`src/rtl/spi_pkg.sv`:
```
// spi_pkg: shared state type and width helpers for spi_master_cfg.
package spi_pkg;

  // ss_idx is never narrower than this, even with a single slave line
  localparam int MIN_SS_W = 1;

  typedef enum logic [1:0] {
    IDLE  = 2'd0,
    SETUP = 2'd1,
    SHIFT = 2'd2,
    HOLD  = 2'd3
  } spi_state_e;

  function automatic int ss_width(input int num_ss);
    return (num_ss > 1) ? $clog2(num_ss) : MIN_SS_W;
  endfunction

endpackage

```
`src/rtl/spi_clkgen.sv`:
```
// spi_clkgen: half-period timer and SCLK generator for spi_master_cfg.
// The timer is a down-counter that reloads at zero; every expiry while the
// master is active is a tick. Ticks during SHIFT become alternating
// leading/trailing SCLK edges, reported as one-cycle strobes.
module spi_clkgen #(
  parameter int DATA_W = 8,
  parameter int DIV_W  = 8
) (
  input  logic             clk,
  input  logic             rst_n,
  input  logic             i_start,
  input  logic             i_run,
  input  logic             i_shift,
  input  logic [DIV_W-1:0] i_div_load,
  input  logic [DIV_W-1:0] i_div,
  input  logic             i_cpol_idle,
  input  logic             i_cpol,
  output logic             o_sclk,
  output logic             o_tick,
  output logic             o_lead_stb,
  output logic             o_trail_stb,
  output logic             o_done
);

  localparam int EC_W = $clog2(2 * DATA_W);
  localparam logic [EC_W-1:0] LAST_EDGE = EC_W'(2 * DATA_W - 1);

  logic [DIV_W-1:0] r_cnt;
  logic [EC_W-1:0]  r_edge_cnt;
  logic             r_sclk;
  logic             w_tick;
  logic             w_edge;

  assign w_tick      = i_run && (r_cnt == '0);
  assign w_edge      = w_tick && i_shift;
  assign o_tick      = w_tick;
  assign o_lead_stb  = w_edge && !r_edge_cnt[0];
  assign o_trail_stb = w_edge && r_edge_cnt[0];
  assign o_done      = w_edge && (r_edge_cnt == LAST_EDGE);
  assign o_sclk      = r_sclk;

  // Half-period down-counter: loaded at accept, reloads from the latched divider at zero
  always_ff @(posedge clk or negedge rst_n) begin
    if (!rst_n)
      r_cnt <= '0;
    else if (i_start)
      r_cnt <= i_div_load;
    else if (i_run)
      r_cnt <= (r_cnt == '0) ? i_div : r_cnt - 1'b1;
  end

  // Count SCLK edges within SHIFT; even count means the next edge is leading
  always_ff @(posedge clk or negedge rst_n) begin
    if (!rst_n)
      r_edge_cnt <= '0;
    else if (i_start)
      r_edge_cnt <= '0;
    else if (w_edge)
      r_edge_cnt <= r_edge_cnt + 1'b1;
  end

  // SCLK follows the live cpol input while idle, toggles on strobes otherwise
  always_ff @(posedge clk or negedge rst_n) begin
    if (!rst_n)
      r_sclk <= 1'b0;
    else if (!i_run)
      r_sclk <= i_cpol_idle;
    else if (o_lead_stb)
      r_sclk <= !i_cpol;
    else if (o_trail_stb)
      r_sclk <= i_cpol;
  end

endmodule

```
`src/rtl/spi_master_cfg.sv`:
```
// spi_master_cfg: SPI master, configurable word width, SCLK divider,
// CPOL/CPHA mode and one-hot slave select.
// Optional build macro SPI_LSB_FIRST_EN adds the lsb_first input.
//
// state | meaning
// IDLE  | tx_ready high, sclk tracks cpol input, waiting for a word
// SETUP | slave selected, one half-period before the first SCLK edge
// SHIFT | 2*DATA_W SCLK edges, sample/drive per CPHA
// HOLD  | one half-period with sclk at cpol and slave still selected
module spi_master_cfg
  import spi_pkg::*;
#(
  parameter  int DATA_W = 8,
  parameter  int NUM_SS = 4,
  parameter  int DIV_W  = 8,
  localparam int SS_W   = ss_width(NUM_SS)
) (
  input  logic              clk,
  input  logic              rst_n,
  input  logic [DATA_W-1:0] tx_data,
  input  logic              tx_valid,
  output logic              tx_ready,
  input  logic [SS_W-1:0]   ss_idx,
  input  logic [DIV_W-1:0]  clk_div,
  input  logic              cpol,
  input  logic              cpha,
`ifdef SPI_LSB_FIRST_EN
  input  logic              lsb_first,
`endif
  output logic              sclk,
  output logic              mosi,
  input  logic              miso,
  output logic [NUM_SS-1:0] ss_n,
  output logic [DATA_W-1:0] rx_data,
  output logic              rx_valid,
  output logic              busy
);

  localparam int BC_W = $clog2(DATA_W + 1);
  localparam logic [BC_W-1:0] ALL_BITS = BC_W'(DATA_W);

  spi_state_e        r_state;
  logic [DATA_W-1:0] r_tx_sr;
  logic [DATA_W-1:0] r_rx_sr;
  logic [BC_W-1:0]   r_bit_cnt;
  logic [DIV_W-1:0]  r_div;
  logic              r_cpol;
  logic              r_cpha;
  logic              r_mosi;
  logic [NUM_SS-1:0] r_ss_n;
  logic [DATA_W-1:0] r_rx_data;
  logic              r_rx_valid;
  logic              r_tx_ready;
  logic              r_busy;

  logic              w_accept;
  logic              w_tick;
  logic              w_lead;
  logic              w_trail;
  logic              w_done;
  logic              w_sample;
  logic              w_drive;
  logic [NUM_SS-1:0] w_ss_sel;
  logic [DATA_W-1:0] w_tx_word;
  logic [DATA_W-1:0] w_rx_word;

  assign w_accept = (r_state == IDLE) && r_tx_ready && tx_valid;

  // CPHA=0 samples on leading edges; the final trailing edge carries no new bit
  assign w_sample = r_cpha ? w_trail : w_lead;
  assign w_drive  = r_cpha ? w_lead : (w_trail && (r_bit_cnt != ALL_BITS));

`ifdef SPI_LSB_FIRST_EN
  logic r_lsb;

  function automatic logic [DATA_W-1:0] bit_rev(input logic [DATA_W-1:0] d);
    for (int i = 0; i < DATA_W; i++)
      bit_rev[i] = d[DATA_W-1-i];
  endfunction

  // LSB-first reuses the MSB-first shifters by reversing the word at both ends
  assign w_tx_word = lsb_first ? bit_rev(tx_data) : tx_data;
  assign w_rx_word = r_lsb ? bit_rev(r_rx_sr) : r_rx_sr;

  // Bit order is frozen at accept like the rest of the configuration
  always_ff @(posedge clk or negedge rst_n) begin
    if (!rst_n)
      r_lsb <= 1'b0;
    else if (w_accept)
      r_lsb <= lsb_first;
  end
`else
  assign w_tx_word = tx_data;
  assign w_rx_word = r_rx_sr;
`endif

  // One-hot active-low select; an out-of-range index selects nothing
  always_comb begin
    w_ss_sel = '1;
    for (int i = 0; i < NUM_SS; i++)
      if (int'(ss_idx) == i) w_ss_sel[i] = 1'b0;
  end

  spi_clkgen #(
    .DATA_W (DATA_W),
    .DIV_W  (DIV_W)
  ) u_clkgen (
    .clk         (clk),
    .rst_n       (rst_n),
    .i_start     (w_accept),
    .i_run       (r_state != IDLE),
    .i_shift     (r_state == SHIFT),
    .i_div_load  (clk_div),
    .i_div       (r_div),
    .i_cpol_idle (cpol),
    .i_cpol      (r_cpol),
    .o_sclk      (sclk),
    .o_tick      (w_tick),
    .o_lead_stb  (w_lead),
    .o_trail_stb (w_trail),
    .o_done      (w_done)
  );

  // Transfer sequencer with registered handshake, select and data outputs
  always_ff @(posedge clk or negedge rst_n) begin
    if (!rst_n) begin
      r_state    <= IDLE;
      r_tx_sr    <= '0;
      r_rx_sr    <= '0;
      r_bit_cnt  <= '0;
      r_div      <= '0;
      r_cpol     <= 1'b0;
      r_cpha     <= 1'b0;
      r_mosi     <= 1'b0;
      r_ss_n     <= '1;
      r_rx_data  <= '0;
      r_rx_valid <= 1'b0;
      r_tx_ready <= 1'b0;
      r_busy     <= 1'b0;
    end else begin
      r_rx_valid <= 1'b0;
      case (r_state)
        IDLE: begin
          if (w_accept) begin
            r_state    <= SETUP;
            r_tx_ready <= 1'b0;
            r_busy     <= 1'b1;
            r_div      <= clk_div;
            r_cpol     <= cpol;
            r_cpha     <= cpha;
            r_ss_n     <= w_ss_sel;
            r_bit_cnt  <= '0;
            r_rx_sr    <= '0;
            if (!cpha) begin
              // first bit must be on the wire before the first leading edge
              r_mosi  <= w_tx_word[DATA_W-1];
              r_tx_sr <= {w_tx_word[DATA_W-2:0], 1'b0};
            end else begin
              r_tx_sr <= w_tx_word;
            end
          end else begin
            r_tx_ready <= 1'b1;
          end
        end
        SETUP: begin
          if (w_tick) r_state <= SHIFT;
        end
        SHIFT: begin
          if (w_sample) begin
            r_rx_sr   <= {r_rx_sr[DATA_W-2:0], miso};
            r_bit_cnt <= r_bit_cnt + 1'b1;
          end
          if (w_drive) begin
            r_mosi  <= r_tx_sr[DATA_W-1];
            r_tx_sr <= {r_tx_sr[DATA_W-2:0], 1'b0};
          end
          if (w_done) r_state <= HOLD;
        end
        HOLD: begin
          if (w_tick) begin
            r_state    <= IDLE;
            r_ss_n     <= '1;
            r_rx_data  <= w_rx_word;
            r_rx_valid <= 1'b1;
            r_busy     <= 1'b0;
          end
        end
        default: r_state <= IDLE;
      endcase
    end
  end

  assign tx_ready = r_tx_ready;
  assign mosi     = r_mosi;
  assign ss_n     = r_ss_n;
  assign rx_data  = r_rx_data;
  assign rx_valid = r_rx_valid;
  assign busy     = r_busy;

endmodule

```
`config.mk`:
```
export PLATFORM = ihp-sg13g2
export DESIGN_NAME = spi_master_cfg
export DESIGN_NICKNAME = d
export VERILOG_FILES = /design/src/rtl/spi_pkg.sv /design/src/rtl/spi_clkgen.sv /design/src/rtl/spi_master_cfg.sv
export SDC_FILE = /design/constraint.sdc
export NUM_CORES = 1
export LEC_CHECK = 0
export BUFFER_PORTS_ARGS = -buffer_cell sg13g2_buf_2
export CORE_MARGIN = 30
export CORE_UTILIZATION = 55
export CTS_CLUSTER_DIAMETER = 30
export DETAILED_ROUTE_END_ITERATION = 6
export GPL_ROUTABILITY_DRIVEN = 0
export PLACE_DENSITY_LB_ADDON = 0.05
export SLEW_MARGIN = 20
export SYNTH_ARGS = -nofsm -noshare
export SYNTH_HDL_FRONTEND = slang
export SYNTH_SLANG_ARGS = --single-unit
export TNS_END_PERCENT = 10
```
`constraint.sdc`:
```
create_clock -name clk -period 1.7 [get_ports clk]
set_clock_uncertainty 0.05 [all_clocks]
set_input_delay 0.085 -clock clk [delete_from_list [all_inputs] [get_ports clk]]
set_output_delay 0.085 -clock clk [all_outputs]
set_load 0.03 [all_outputs]
```
==> results of run 1 <==
## layer usage
metal / vias up / track usage (%) / wire length [um]
Metal4: 0 / 0 / 21
Metal5: - / 0 / 0
Metal3: 8 / 8.67 / 4330
Metal2: 1065 / 13.5 / 5560
Metal1: 1301 / - / -
## tightest hold or removal path, stage by stage
cell     delay (ns)
buf_2          0.06
a21oi_1        0.07
o21ai_1        0.06
mux2_1         0.11
## state kept, by name, indices dropped and copies added (netlist names)
signal               flops
r_div                    8
r_rx_sr                  8
r_tx_sr                  8
rx_data                  8
u_clkgen.r_cnt           8
r_bit_cnt                4
ss_n                     4
u_clkgen.r_edge_cnt      4
r_state                  2
busy                     1
mosi                     1
r_cpha                   1
r_cpol                   1
rx_valid                 1
tx_ready                 1
u_clkgen.o_sclk          1
## kinds of logic after synthesis
family / Yosys count
mux: 25
flops: 61
xor+xnor: 6
compound gates: 65
buf+inv: 34
simple gates: 120
## what timing repair did
item                       in CTS  in global routing
setup endpoints to repair       0                  1
setup buffers                   0                  0
hold endpoints to repair       27                  0
gates resized for setup         0                  1
hold buffers                   17                  0
## per-stage QoR
stage / worst slack (ns) / utilization, %
6_report: 0.130 / 67.2
2_1_floorplan: 0.503 / -
4_1_cts: 0.0927 / 67.1
5_1_grt: 0.000263 / 67.2
3_5_place_dp: 0.261 / 60.2
3_3_place_gp: 0.314 / 60.2
## cells in the final DEF (no fill, tap or decap), drive strengths merged
| cell | instances |
|---|---|
| buf | 92 |
| dfrbpq | 61 |
| nand2 | 37 |
| o21ai | 34 |
| mux2 | 25 |
| nor2 | 23 |
| nand3 | 18 |
| inv | 17 |
| a21oi | 17 |
| dlygate4sd3 | 17 |
| nor2b | 10 |
| and2 | 8 |
| a21o | 7 |
| a22oi | 6 |
| nor3 | 6 |
| nand4 | 5 |
| xnor2 | 4 |
| nand2b | 4 |
| or4 | 3 |
| nor4 | 2 |
| xor2 | 2 |
| nand3b | 2 |
| and4 | 1 |
| or2 | 1 |
| a221oi | 1 |
## area by class of cell
cell class | instances | area [um^2] | share of cell area [%]
clock inverters | 3 | 16.3 | 0.248
clock buffers | 17 | 392 | 5.95
repair buffers | 92 | 896 | 13.6
multi-input cells | 216 | 2220 | 33.7
inverters | 14 | 76.2 | 1.16
flip-flops and latches | 61 | 2990 | 45.3
## power groups by stage
stage / registers (W) / logic [W] / clock network (W)
detailed placement: 0.00186 / 0.0000669 / 0
CTS: 0.00184 / 0.0000894 / 0.00113
finish: 0.00184 / 0.0000889 / 0.00111
global placement: 0.00186 / 0.0000663 / 0
global route: 0.00184 / 0.0000972 / 0.00120
floorplan: 0.00186 / 0.0000196 / 0
## worst max-delay path by stage
stage                      startpoint         end  slack [ns]  depth (start not counted)
floorplan           u_clkgen.r_cnt[0]  r_tx_sr[1]        0.50                          6
global placement    u_clkgen.r_cnt[0]  r_tx_sr[4]        0.31                          6
detailed placement  u_clkgen.r_cnt[0]  r_tx_sr[6]        0.26                          6
CTS                        r_state[1]     ss_n[3]        0.09                          7
global route               r_state[1]     ss_n[3]      0.0003                          7
finish                     r_state[1]     ss_n[3]        0.13                          7
==> metrics.yaml, run 1 <==
status:
  status: "complete, but fails checks"
  violations: "max-fanout violations"
placement:
  hpwl_um: 7440
  place_area_mm2: 0.00590
  place_inst: 366
  port_buffers: 40
detailed_routing:
  vias: 2374
  drt_iter0_drc: 111
  detail-route-antenna-nets: 0
  wl_per_cell_um: 24.6
  drt_wl_total_um: 9920
  post-route-drc-count: 0
  vias_per_cell: 5.89
  first_pass_iters: 4
synth:
  synthCells: 311
  synthSimpleGateAreaFrac_pct: 19.0
  synth_ff_type: "dfrbpq_1"
  synth_top_area_share_pct: 54.2
  synth_compound_area_share_pct: 11.5
  synth-xor-area-share_pct: 1.58
  synthesis.area_mm2: 0.00551
  synthMuxAreaShare_pct: 8.23
  yosysSeqAreaShare_pct: 54.2
  ys_warn_count: 1
  synth_top_cells_by_count: "dfrbpq_1, nand2_1, o21ai_1, mux2_1, nor2_1"
  synth_area_leader_cell: "dfrbpq_1"
  synth.most_common_cell: "dfrbpq_1"
  ys_ff_latch: 61
  synth_comb_area_leader: "simple AND/OR/NAND/NOR gates"
  yosys-top-cells-area: "dfrbpq_1, mux2_1, o21ai_1, nand2_1, nand3_1"
  synth_cell_types: 29
  syn_nets: 335
  synth.avg_cell_area_um2: 17.7
layout:
  diodes: 0
  syn2layout_area_growth_pct: 19.6
  instances_no_fill: 403
  drive_above_1_share_pct: 15.4
  fin_area_mm2: 0.00659
  fillCellCount: 482
  num-nets-final: 426
flow_run:
  max_cap_viol_count: 0
pwr:
  switching_share_pct: 14.4
  internal_power_w: 0.00260
  vdd_drop_max_mv: 4.70
  p_clk_share_pct: 36.5
  p_leak_nw: 243
  power_w: 0.00304
  p_per_area_mw_per_mm2: 462
  combPwrFrac_pct: 2.9
  switchingPower_w: 0.000439
  pwr-share-seq_pct: 60.6
clock_network:
  cts_sinks: 61
  h-tree-depth: 4
  clk_latency_ns: 0.33
  tritoncts: "done"
  root_buffer: "buf_4"
  path_clk_slew_ns: 0.03
  cts_buffer_depth: 2
  numCtsBuffers: 17
grt:
  grt_pass1_wl_um: 15700
  grt_usage_pct: 5.41
  grt_overflow: 0
  grt_antenna_before_repair: 0
  grt_max_degree: 17
  grt_pass1_vias: 2551
timing:
  worstMarginPinSlew_ns: 0.271
  drv_fanout: 1
  fin_tns_setup_ns: 0
  setup_viol: 0
  finalHoldViolCount: 0
  rsz0062_at_grt: "false"
  period_needed_ns: 1.57
  max_freq_mhz: 637
  relSlewSlack_pct: 89.2
  fin_crit_sh_pct: 92.3
  whs_ns: 0.0419
  slew_viol_final: 0
critical_path:
  crit_buf_inv: 3
  cp.arrival_ns: 1.73
  worstSetupStartpointType: "flip-flop"
  end_kind: "flip-flop"
  crit_fanout: 8
  max_stage_delay_ns: 0.40
  path_class: "reg2reg"
  r2r_slack_ns: 0.13
  r2r.worst_path.cells: 7
  path_cells: "buf_1 -> or2_1 -> nor2_1 -> buf_2 -> nand3_1 -> dlygate4sd3_1 -> nand2_1"
  r2r_start: "r_state[1]"
  crit_required_ns: 1.86
  cp_slowest_cell: "dlygate4sd3_1"
  crit_family: "buffers and inverters"
  r2r_end: "ss_n[3]"
worst_hold_path:
  hold_path.class: "in2reg"
  hold_depth: 4
  hold_end: "r_tx_sr[6]"
  worstHoldStart: "tx_data[6]"
floorplanning:
  dieWidth_um: 160
  core.rowCount: 26
  coreArea_mm2: 0.00981
  die_area_mm2: 0.0256
  pin_count: 41
  initial_core_util_pct: 56.2
  die_h_um: 160
  tap_cells: 0
Power figures use the tool's default switching activity.
==> run 2, diff against run 1 <==
HOLD_SLACK_MARGIN = 0.05   (was default)
==> metrics.yaml, run 2 (synthesis gave the netlist of run 1 again) <==
critical_path:
  r2r_end: "ss_n[3]"
  crit_start: "r_state[1]"
  cp.arrival_ns: 1.73  # about the same
  path_class: "reg2reg"
  crit_required_ns: 1.86  # about the same
  worstSetupStartpointType: "flip-flop"
  r2r.worst_path.cells: 7  # unchanged
  crit_fanout: 8  # unchanged
  r2r_slack_ns: 0.13  # about the same
  endpoint: "ss_n[3]"
  r2r_start: "r_state[1]"
  end_kind: "flip-flop"
layout:
  multiInputGateArea_mm2: 0.00222  # unchanged
  diodes: 0  # unchanged
  final_cell_mix: "dfrbpq_1, buf_2, nand2_1, o21ai_1, buf_1"
  syn2layout_area_growth_pct: 21.3
  drive_above_1_share_pct: 15.2  # -0.23 points
  instances_no_fill: 409  # +1.5%
  regArea_mm2: 0.00299  # unchanged
  layout_commonest_cell: "dfrbpq_1"
  num-nets-final: 432  # +1.4%
  fillCellCount: 475  # -1.5%
timing:
  worstMarginPinSlew_ns: 0.273  # +0.00225 ns
  finalHoldViolCount: 0  # unchanged
  drv_fanout: 1  # unchanged
  slew_viol_final: 0  # unchanged
  whs_ns: 0.0760  # +0.0342 ns
  setup_ws_ns: 0.130  # -0.000490 ns
  setup_viol: 0  # unchanged
  fin_tns_setup_ns: 0  # unchanged
  fin_crit_sh_pct: 92.4  # about the same
  max_freq_mhz: 637  # about the same
  relSlewSlack_pct: 89.1  # -0.090 points
  rsz0062_at_grt: "false"
  period_needed_ns: 1.57  # +0.000490 ns
detailed_routing:
  post-route-drc-count: 0  # unchanged
  wl_per_cell_um: 24.5  # -0.27%
  vias_per_cell: 5.86  # -0.60%
  wl_metal4_um: 21  # unchanged
  first_pass_iters: 4  # unchanged
  vias: 2395  # +0.88%
  drt_wl_total_um: 10000  # +1.2%
  wl_metal2_um: 5670  # +2.0%
  detail-route-antenna-nets: 0  # unchanged
  drt_iter0_drc: 119  # +7.2%
  wl_metal3_um: 4340  # +0.21%
grt:
  grt_max_degree: 17  # unchanged
  grt_pass1_vias: 2569  # +0.71%
  top_usage_layer: "Metal2"
  metal2_usage_pct: 13.9  # +0.36 points
  globalRoutemetal3Util_pct: 8.66  # -0.014 points
  grt_antenna_before_repair: 0  # unchanged
  gr-usage-metal4_pct: 0  # unchanged
  grt_overflow: 0  # unchanged
  grt_pass1_wl_um: 15900  # +1.4%
  grt_usage_pct: 5.49  # +0.076 points
clock_network:
  root_buffer: "buf_4"
  path_clk_slew_ns: 0.03  # about the same
  tritoncts: "done"
  clk_latency_ns: 0.33  # about the same
  cts_buffer_depth: 2  # unchanged
  h-tree-depth: 4  # unchanged
  numCtsBuffers: 17  # unchanged
  cts_sinks: 61  # unchanged
floorplanning:
  initial_core_util_pct: 56.2  # unchanged
  dieWidth_um: 160  # unchanged
  coreArea_mm2: 0.00981  # unchanged
  pin_count: 41  # unchanged
  core.rowCount: 26  # unchanged
  tap_cells: 0  # unchanged
  die_area_mm2: 0.0256  # unchanged
  die_h_um: 160  # unchanged
placement:
  place_inst: 366  # unchanged
  port_buffers: 40  # unchanged
  hpwl_um: 7440  # unchanged
  place_ws_ns: 0.261  # unchanged
flow_run:
  max_cap_viol_count: 0  # unchanged
pwr:
  p_per_area_mw_per_mm2: 456  # -1.2%
  p_leak_nw: 239  # -1.6%
  vdd_drop_max_mv: 4.70  # about the same
status:
  status: "complete, but fails checks"
  violations: "max-fanout violations"
worst_hold_path:
  hold_path.class: "in2reg"
[run 2: final cells by class]
| cell class | count | share of cell area (%) |
|---|---|---|
| multi-input cells | 216 | 33.2 |
| flip-flops and latches | 61 | 44.7 |
| clock inverters | 3 | 0.244 |
| repair buffers | 98 | 14.9 |
| clock buffers | 17 | 5.86 |
| inverters | 14 | 1.14 |
[run 2: how the worst min path moves through the flow]
| stage | cells past startpoint | slack, ns | end | startpoint |
|---|---|---|---|---|
| 6_report | 4 | 0.08 | u_clkgen.r_cnt[2] | tx_valid |
| 5_1_grt | 4 | 0.05 | u_clkgen.r_cnt[2] | tx_valid |
| 3_5_place_dp | 3 | 0.21 | r_rx_sr[0] | miso |
| 2_1_floorplan | 0 | 0.13 | busy | rst_n |
| 3_3_place_gp | 3 | 0.20 | r_rx_sr[0] | miso |
| 4_1_cts | 4 | 0.06 | u_clkgen.r_cnt[2] | tx_valid |
[run 2: routing by layer]
layer	vias to the layer above	share of wire, %
Metal5	-	0
Metal3	10	43
Metal1	1314	-
Metal2	1071	57
Metal4	0	0.21
[run 2: stage by stage]
| step | utilization, % | power (W) | instance area (um^2) |
|---|---|---|---|
| global placement | 60.2 | 0.00193 | 5900 |
| CTS | 68.1 | 0.00307 | 6690 |
| finish | 68.2 | 0.00305 | 6690 |
| detailed placement | 60.2 | 0.00193 | 5900 |
| floorplan | - | 0.00188 | 5510 |
| global route | 68.2 | 0.00314 | 6690 |
[run 2: power by group]
group	internal (W)	switching (W)	total, W
clock	0.000712	0.000397	0.00111
sequential	0.00184	0	0.00184
combinational	0.0000547	0.0000431	0.0000978
[run 2: worst max-delay path: stages, from the launching register on]
cell and delay (ns):
dfrbpq_1 0.22, buf_1 0.16, or2_1 0.20, nor2_1 0.14
buf_2 0.15, nand3_1 0.09, dlygate4sd3_1 0.40, nand2_1 0.04
[run 2: timing repair]
item,CTS,global route
endpoints found under the setup margin,0,1
endpoints found under the hold margin,34,0
gates resized for setup,0,1
setup buffers,0,0
hold buffers,23,0
==> run 3, diff against run 2 <==
clock period = 1.6 ns   (was 1.7 ns; I/O delays follow)
==> metrics.yaml, run 3 (synthesis gave the netlist of run 1 again) <==
status:
  status: "complete, but fails checks"
  violations: "max-fanout violations"
flow_run:
  max_cap_viol_count: 0  # unchanged
critical_path:
  path_cells: "nor4_2 -> and2_2 -> nand2_1 -> o21ai_1 -> buf_1 -> mux2_1"
  crit_fanout: 7  # -1
  cp_slowest_cell: "nor4_2"
  r2r_end: "r_tx_sr[6]"
  r2r.worst_path.cells: 6  # -1
  r2r_start: "u_clkgen.r_cnt[0]"
  worstSetupStartpointType: "flip-flop"
  max_stage_delay_ns: 0.26  # -0.14 ns
  path_class: "reg2reg"
  end_kind: "flip-flop"
  cp.arrival_ns: 1.67  # -0.06 ns
  crit_required_ns: 1.76  # -0.10 ns
  r2r_slack_ns: 0.1  # -0.03 ns
floorplanning:
  die_area_mm2: 0.0256  # unchanged
  pin_count: 41  # unchanged
  coreArea_mm2: 0.00981  # unchanged
  tap_cells: 0  # unchanged
  core.rowCount: 26  # unchanged
  dieWidth_um: 160  # unchanged
  die_h_um: 160  # unchanged
  initial_core_util_pct: 56.2  # unchanged
timing:
  setup_viol: 0  # unchanged
  max_freq_mhz: 665  # +4.5%
  fin_tns_setup_ns: 0  # unchanged
  fin_crit_sh_pct: 94.0  # +1.6 points
  relSlewSlack_pct: 86.5  # -2.6 points
  setup_ws_ns: 0.0967  # -0.0331 ns
  rsz0062_at_grt: "false"
  worstMarginPinSlew_ns: 0.339  # +0.0655 ns
  drv_fanout: 1  # unchanged
  finalHoldViolCount: 0  # unchanged
  period_needed_ns: 1.50  # -0.0669 ns
  slew_viol_final: 0  # unchanged
worst_hold_path:
  hold_end: "u_clkgen.r_cnt[2]"
  worstHoldStart: "tx_valid"
  hold_depth: 4  # unchanged
  hold_path.class: "in2reg"
clock_network:
  hold_buffers: 23  # unchanged
  post_cts_resize_count: 0  # unchanged
  cts_sinks: 61  # unchanged
  tritoncts: "done"
  path_clk_slew_ns: 0.03  # about the same
  numCtsBuffers: 17  # unchanged
  root_buffer: "buf_4"
  post-cts-setup-buffer-count: 0  # unchanged
  clk_latency_ns: 0.33  # about the same
  cts_buffer_depth: 2  # unchanged
  h-tree-depth: 4  # unchanged
layout:
  num-nets-final: 429  # -0.69%
  diodes: 0  # unchanged
  syn2layout_area_growth_pct: 21.2
  final_cell_mix: "dfrbpq_1, buf_2, nand2_1, o21ai_1, buf_1"
  layout_commonest_cell: "dfrbpq_1"
  drive_above_1_share_pct: 16.5  # +1.3 points
  fillCellCount: 465  # -2.1%
grt:
  grt_overflow: 0  # unchanged
  grt_pass1_vias: 2606  # +1.4%
  grt_antenna_before_repair: 0  # unchanged
  grt_usage_pct: 5.53  # +0.046 points
  grt_pass1_wl_um: 16100  # +1.2%
  grt_max_degree: 17  # unchanged
detailed_routing:
  drt_iter0_drc: 164  # +38%
  vias: 2467  # +3.0%
  vias_per_cell: 6.08  # +3.8%
  drt_wl_total_um: 9880  # -1.5%
  post-route-drc-count: 0  # unchanged
  wl_per_cell_um: 24.3  # -0.80%
  detail-route-antenna-nets: 0  # unchanged
  first_pass_iters: 4  # unchanged
placement:
  place_ws_ns: 0.138  # -0.122 ns
  port_buffers: 40  # unchanged
  hpwl_um: 7440  # about the same
pwr:
  vdd_drop_max_mv: 9.54  # +100%
  p_per_area_mw_per_mm2: 484  # +6.1%
  p_leak_nw: 243  # +1.8%
[run 3: worst max path at each step]
stage,from,endpoint,slack [ns],cells past startpoint
finish,u_clkgen.r_cnt[0],r_tx_sr[6],0.1,6
global route,u_clkgen.r_cnt[0],r_tx_sr[3],0.04,6
CTS,u_clkgen.r_cnt[0],r_tx_sr[5],0.13,6
detailed placement,u_clkgen.r_cnt[0],r_tx_sr[2],0.14,6
global placement,u_clkgen.r_cnt[0],r_tx_sr[5],0.20,6
floorplan,u_clkgen.r_cnt[0],r_tx_sr[1],0.40,6
[run 3: layout make-up]
type / instances / area [um^2] / share of cell area, %
Inverter: 14 / 76.2 / 1.14
Multi-Input combinational cell: 216 / 2220 / 33.2
Clock buffer: 17 / 392 / 5.87
Sequential cell: 61 / 2990 / 44.7
Clock inverter: 3 / 16.3 / 0.244
Timing Repair Buffer: 95 / 987 / 14.8
[run 3: where the power goes]
group / switching, W / internal [W]
Combinational: 0.0000449 / 0.0000597
Sequential: 0 / 0.00196
Clock: 0.000412 / 0.000757
[run 3: per-stage QoR]
stage	cells	hold slack, ns	total power [W]	instance area, um^2	util [%]
after CTS	406	0.0709	0.00326	6680	68.1
after global placement	363	0.198	0.00204	5900	60.1
after detailed placement	363	0.210	0.00205	5900	60.1
after global routing	406	0.0821	0.00333	6680	68.1
final	406	0.0730	0.00323	6680	68.1
after floorplan	311	0.126	0.00200	5510	-
[run 3: routing by layer]
metal | up-vias | part of all wire (%) | routed length, um | track usage (%)
Metal5 | - | 0.10 | 10 | 0
Metal4 | 4 | 1.7 | 170 | 0
Metal3 | 44 | 43 | 4210 | 8.44
Metal2 | 1112 | 56 | 5490 | 14.3
Metal1 | 1307 | - | - | -
[run 3: worst max-delay path: cells and delay by family (launching register included)]
kind	cells	cell delay (ns)
flip-flops	1	0.23
AO/OA/AOI/OAI	1	0.11
multiplexers	1	0.21
buffers and inverters	1	0.22
AND/OR/NAND/NOR	3	0.56
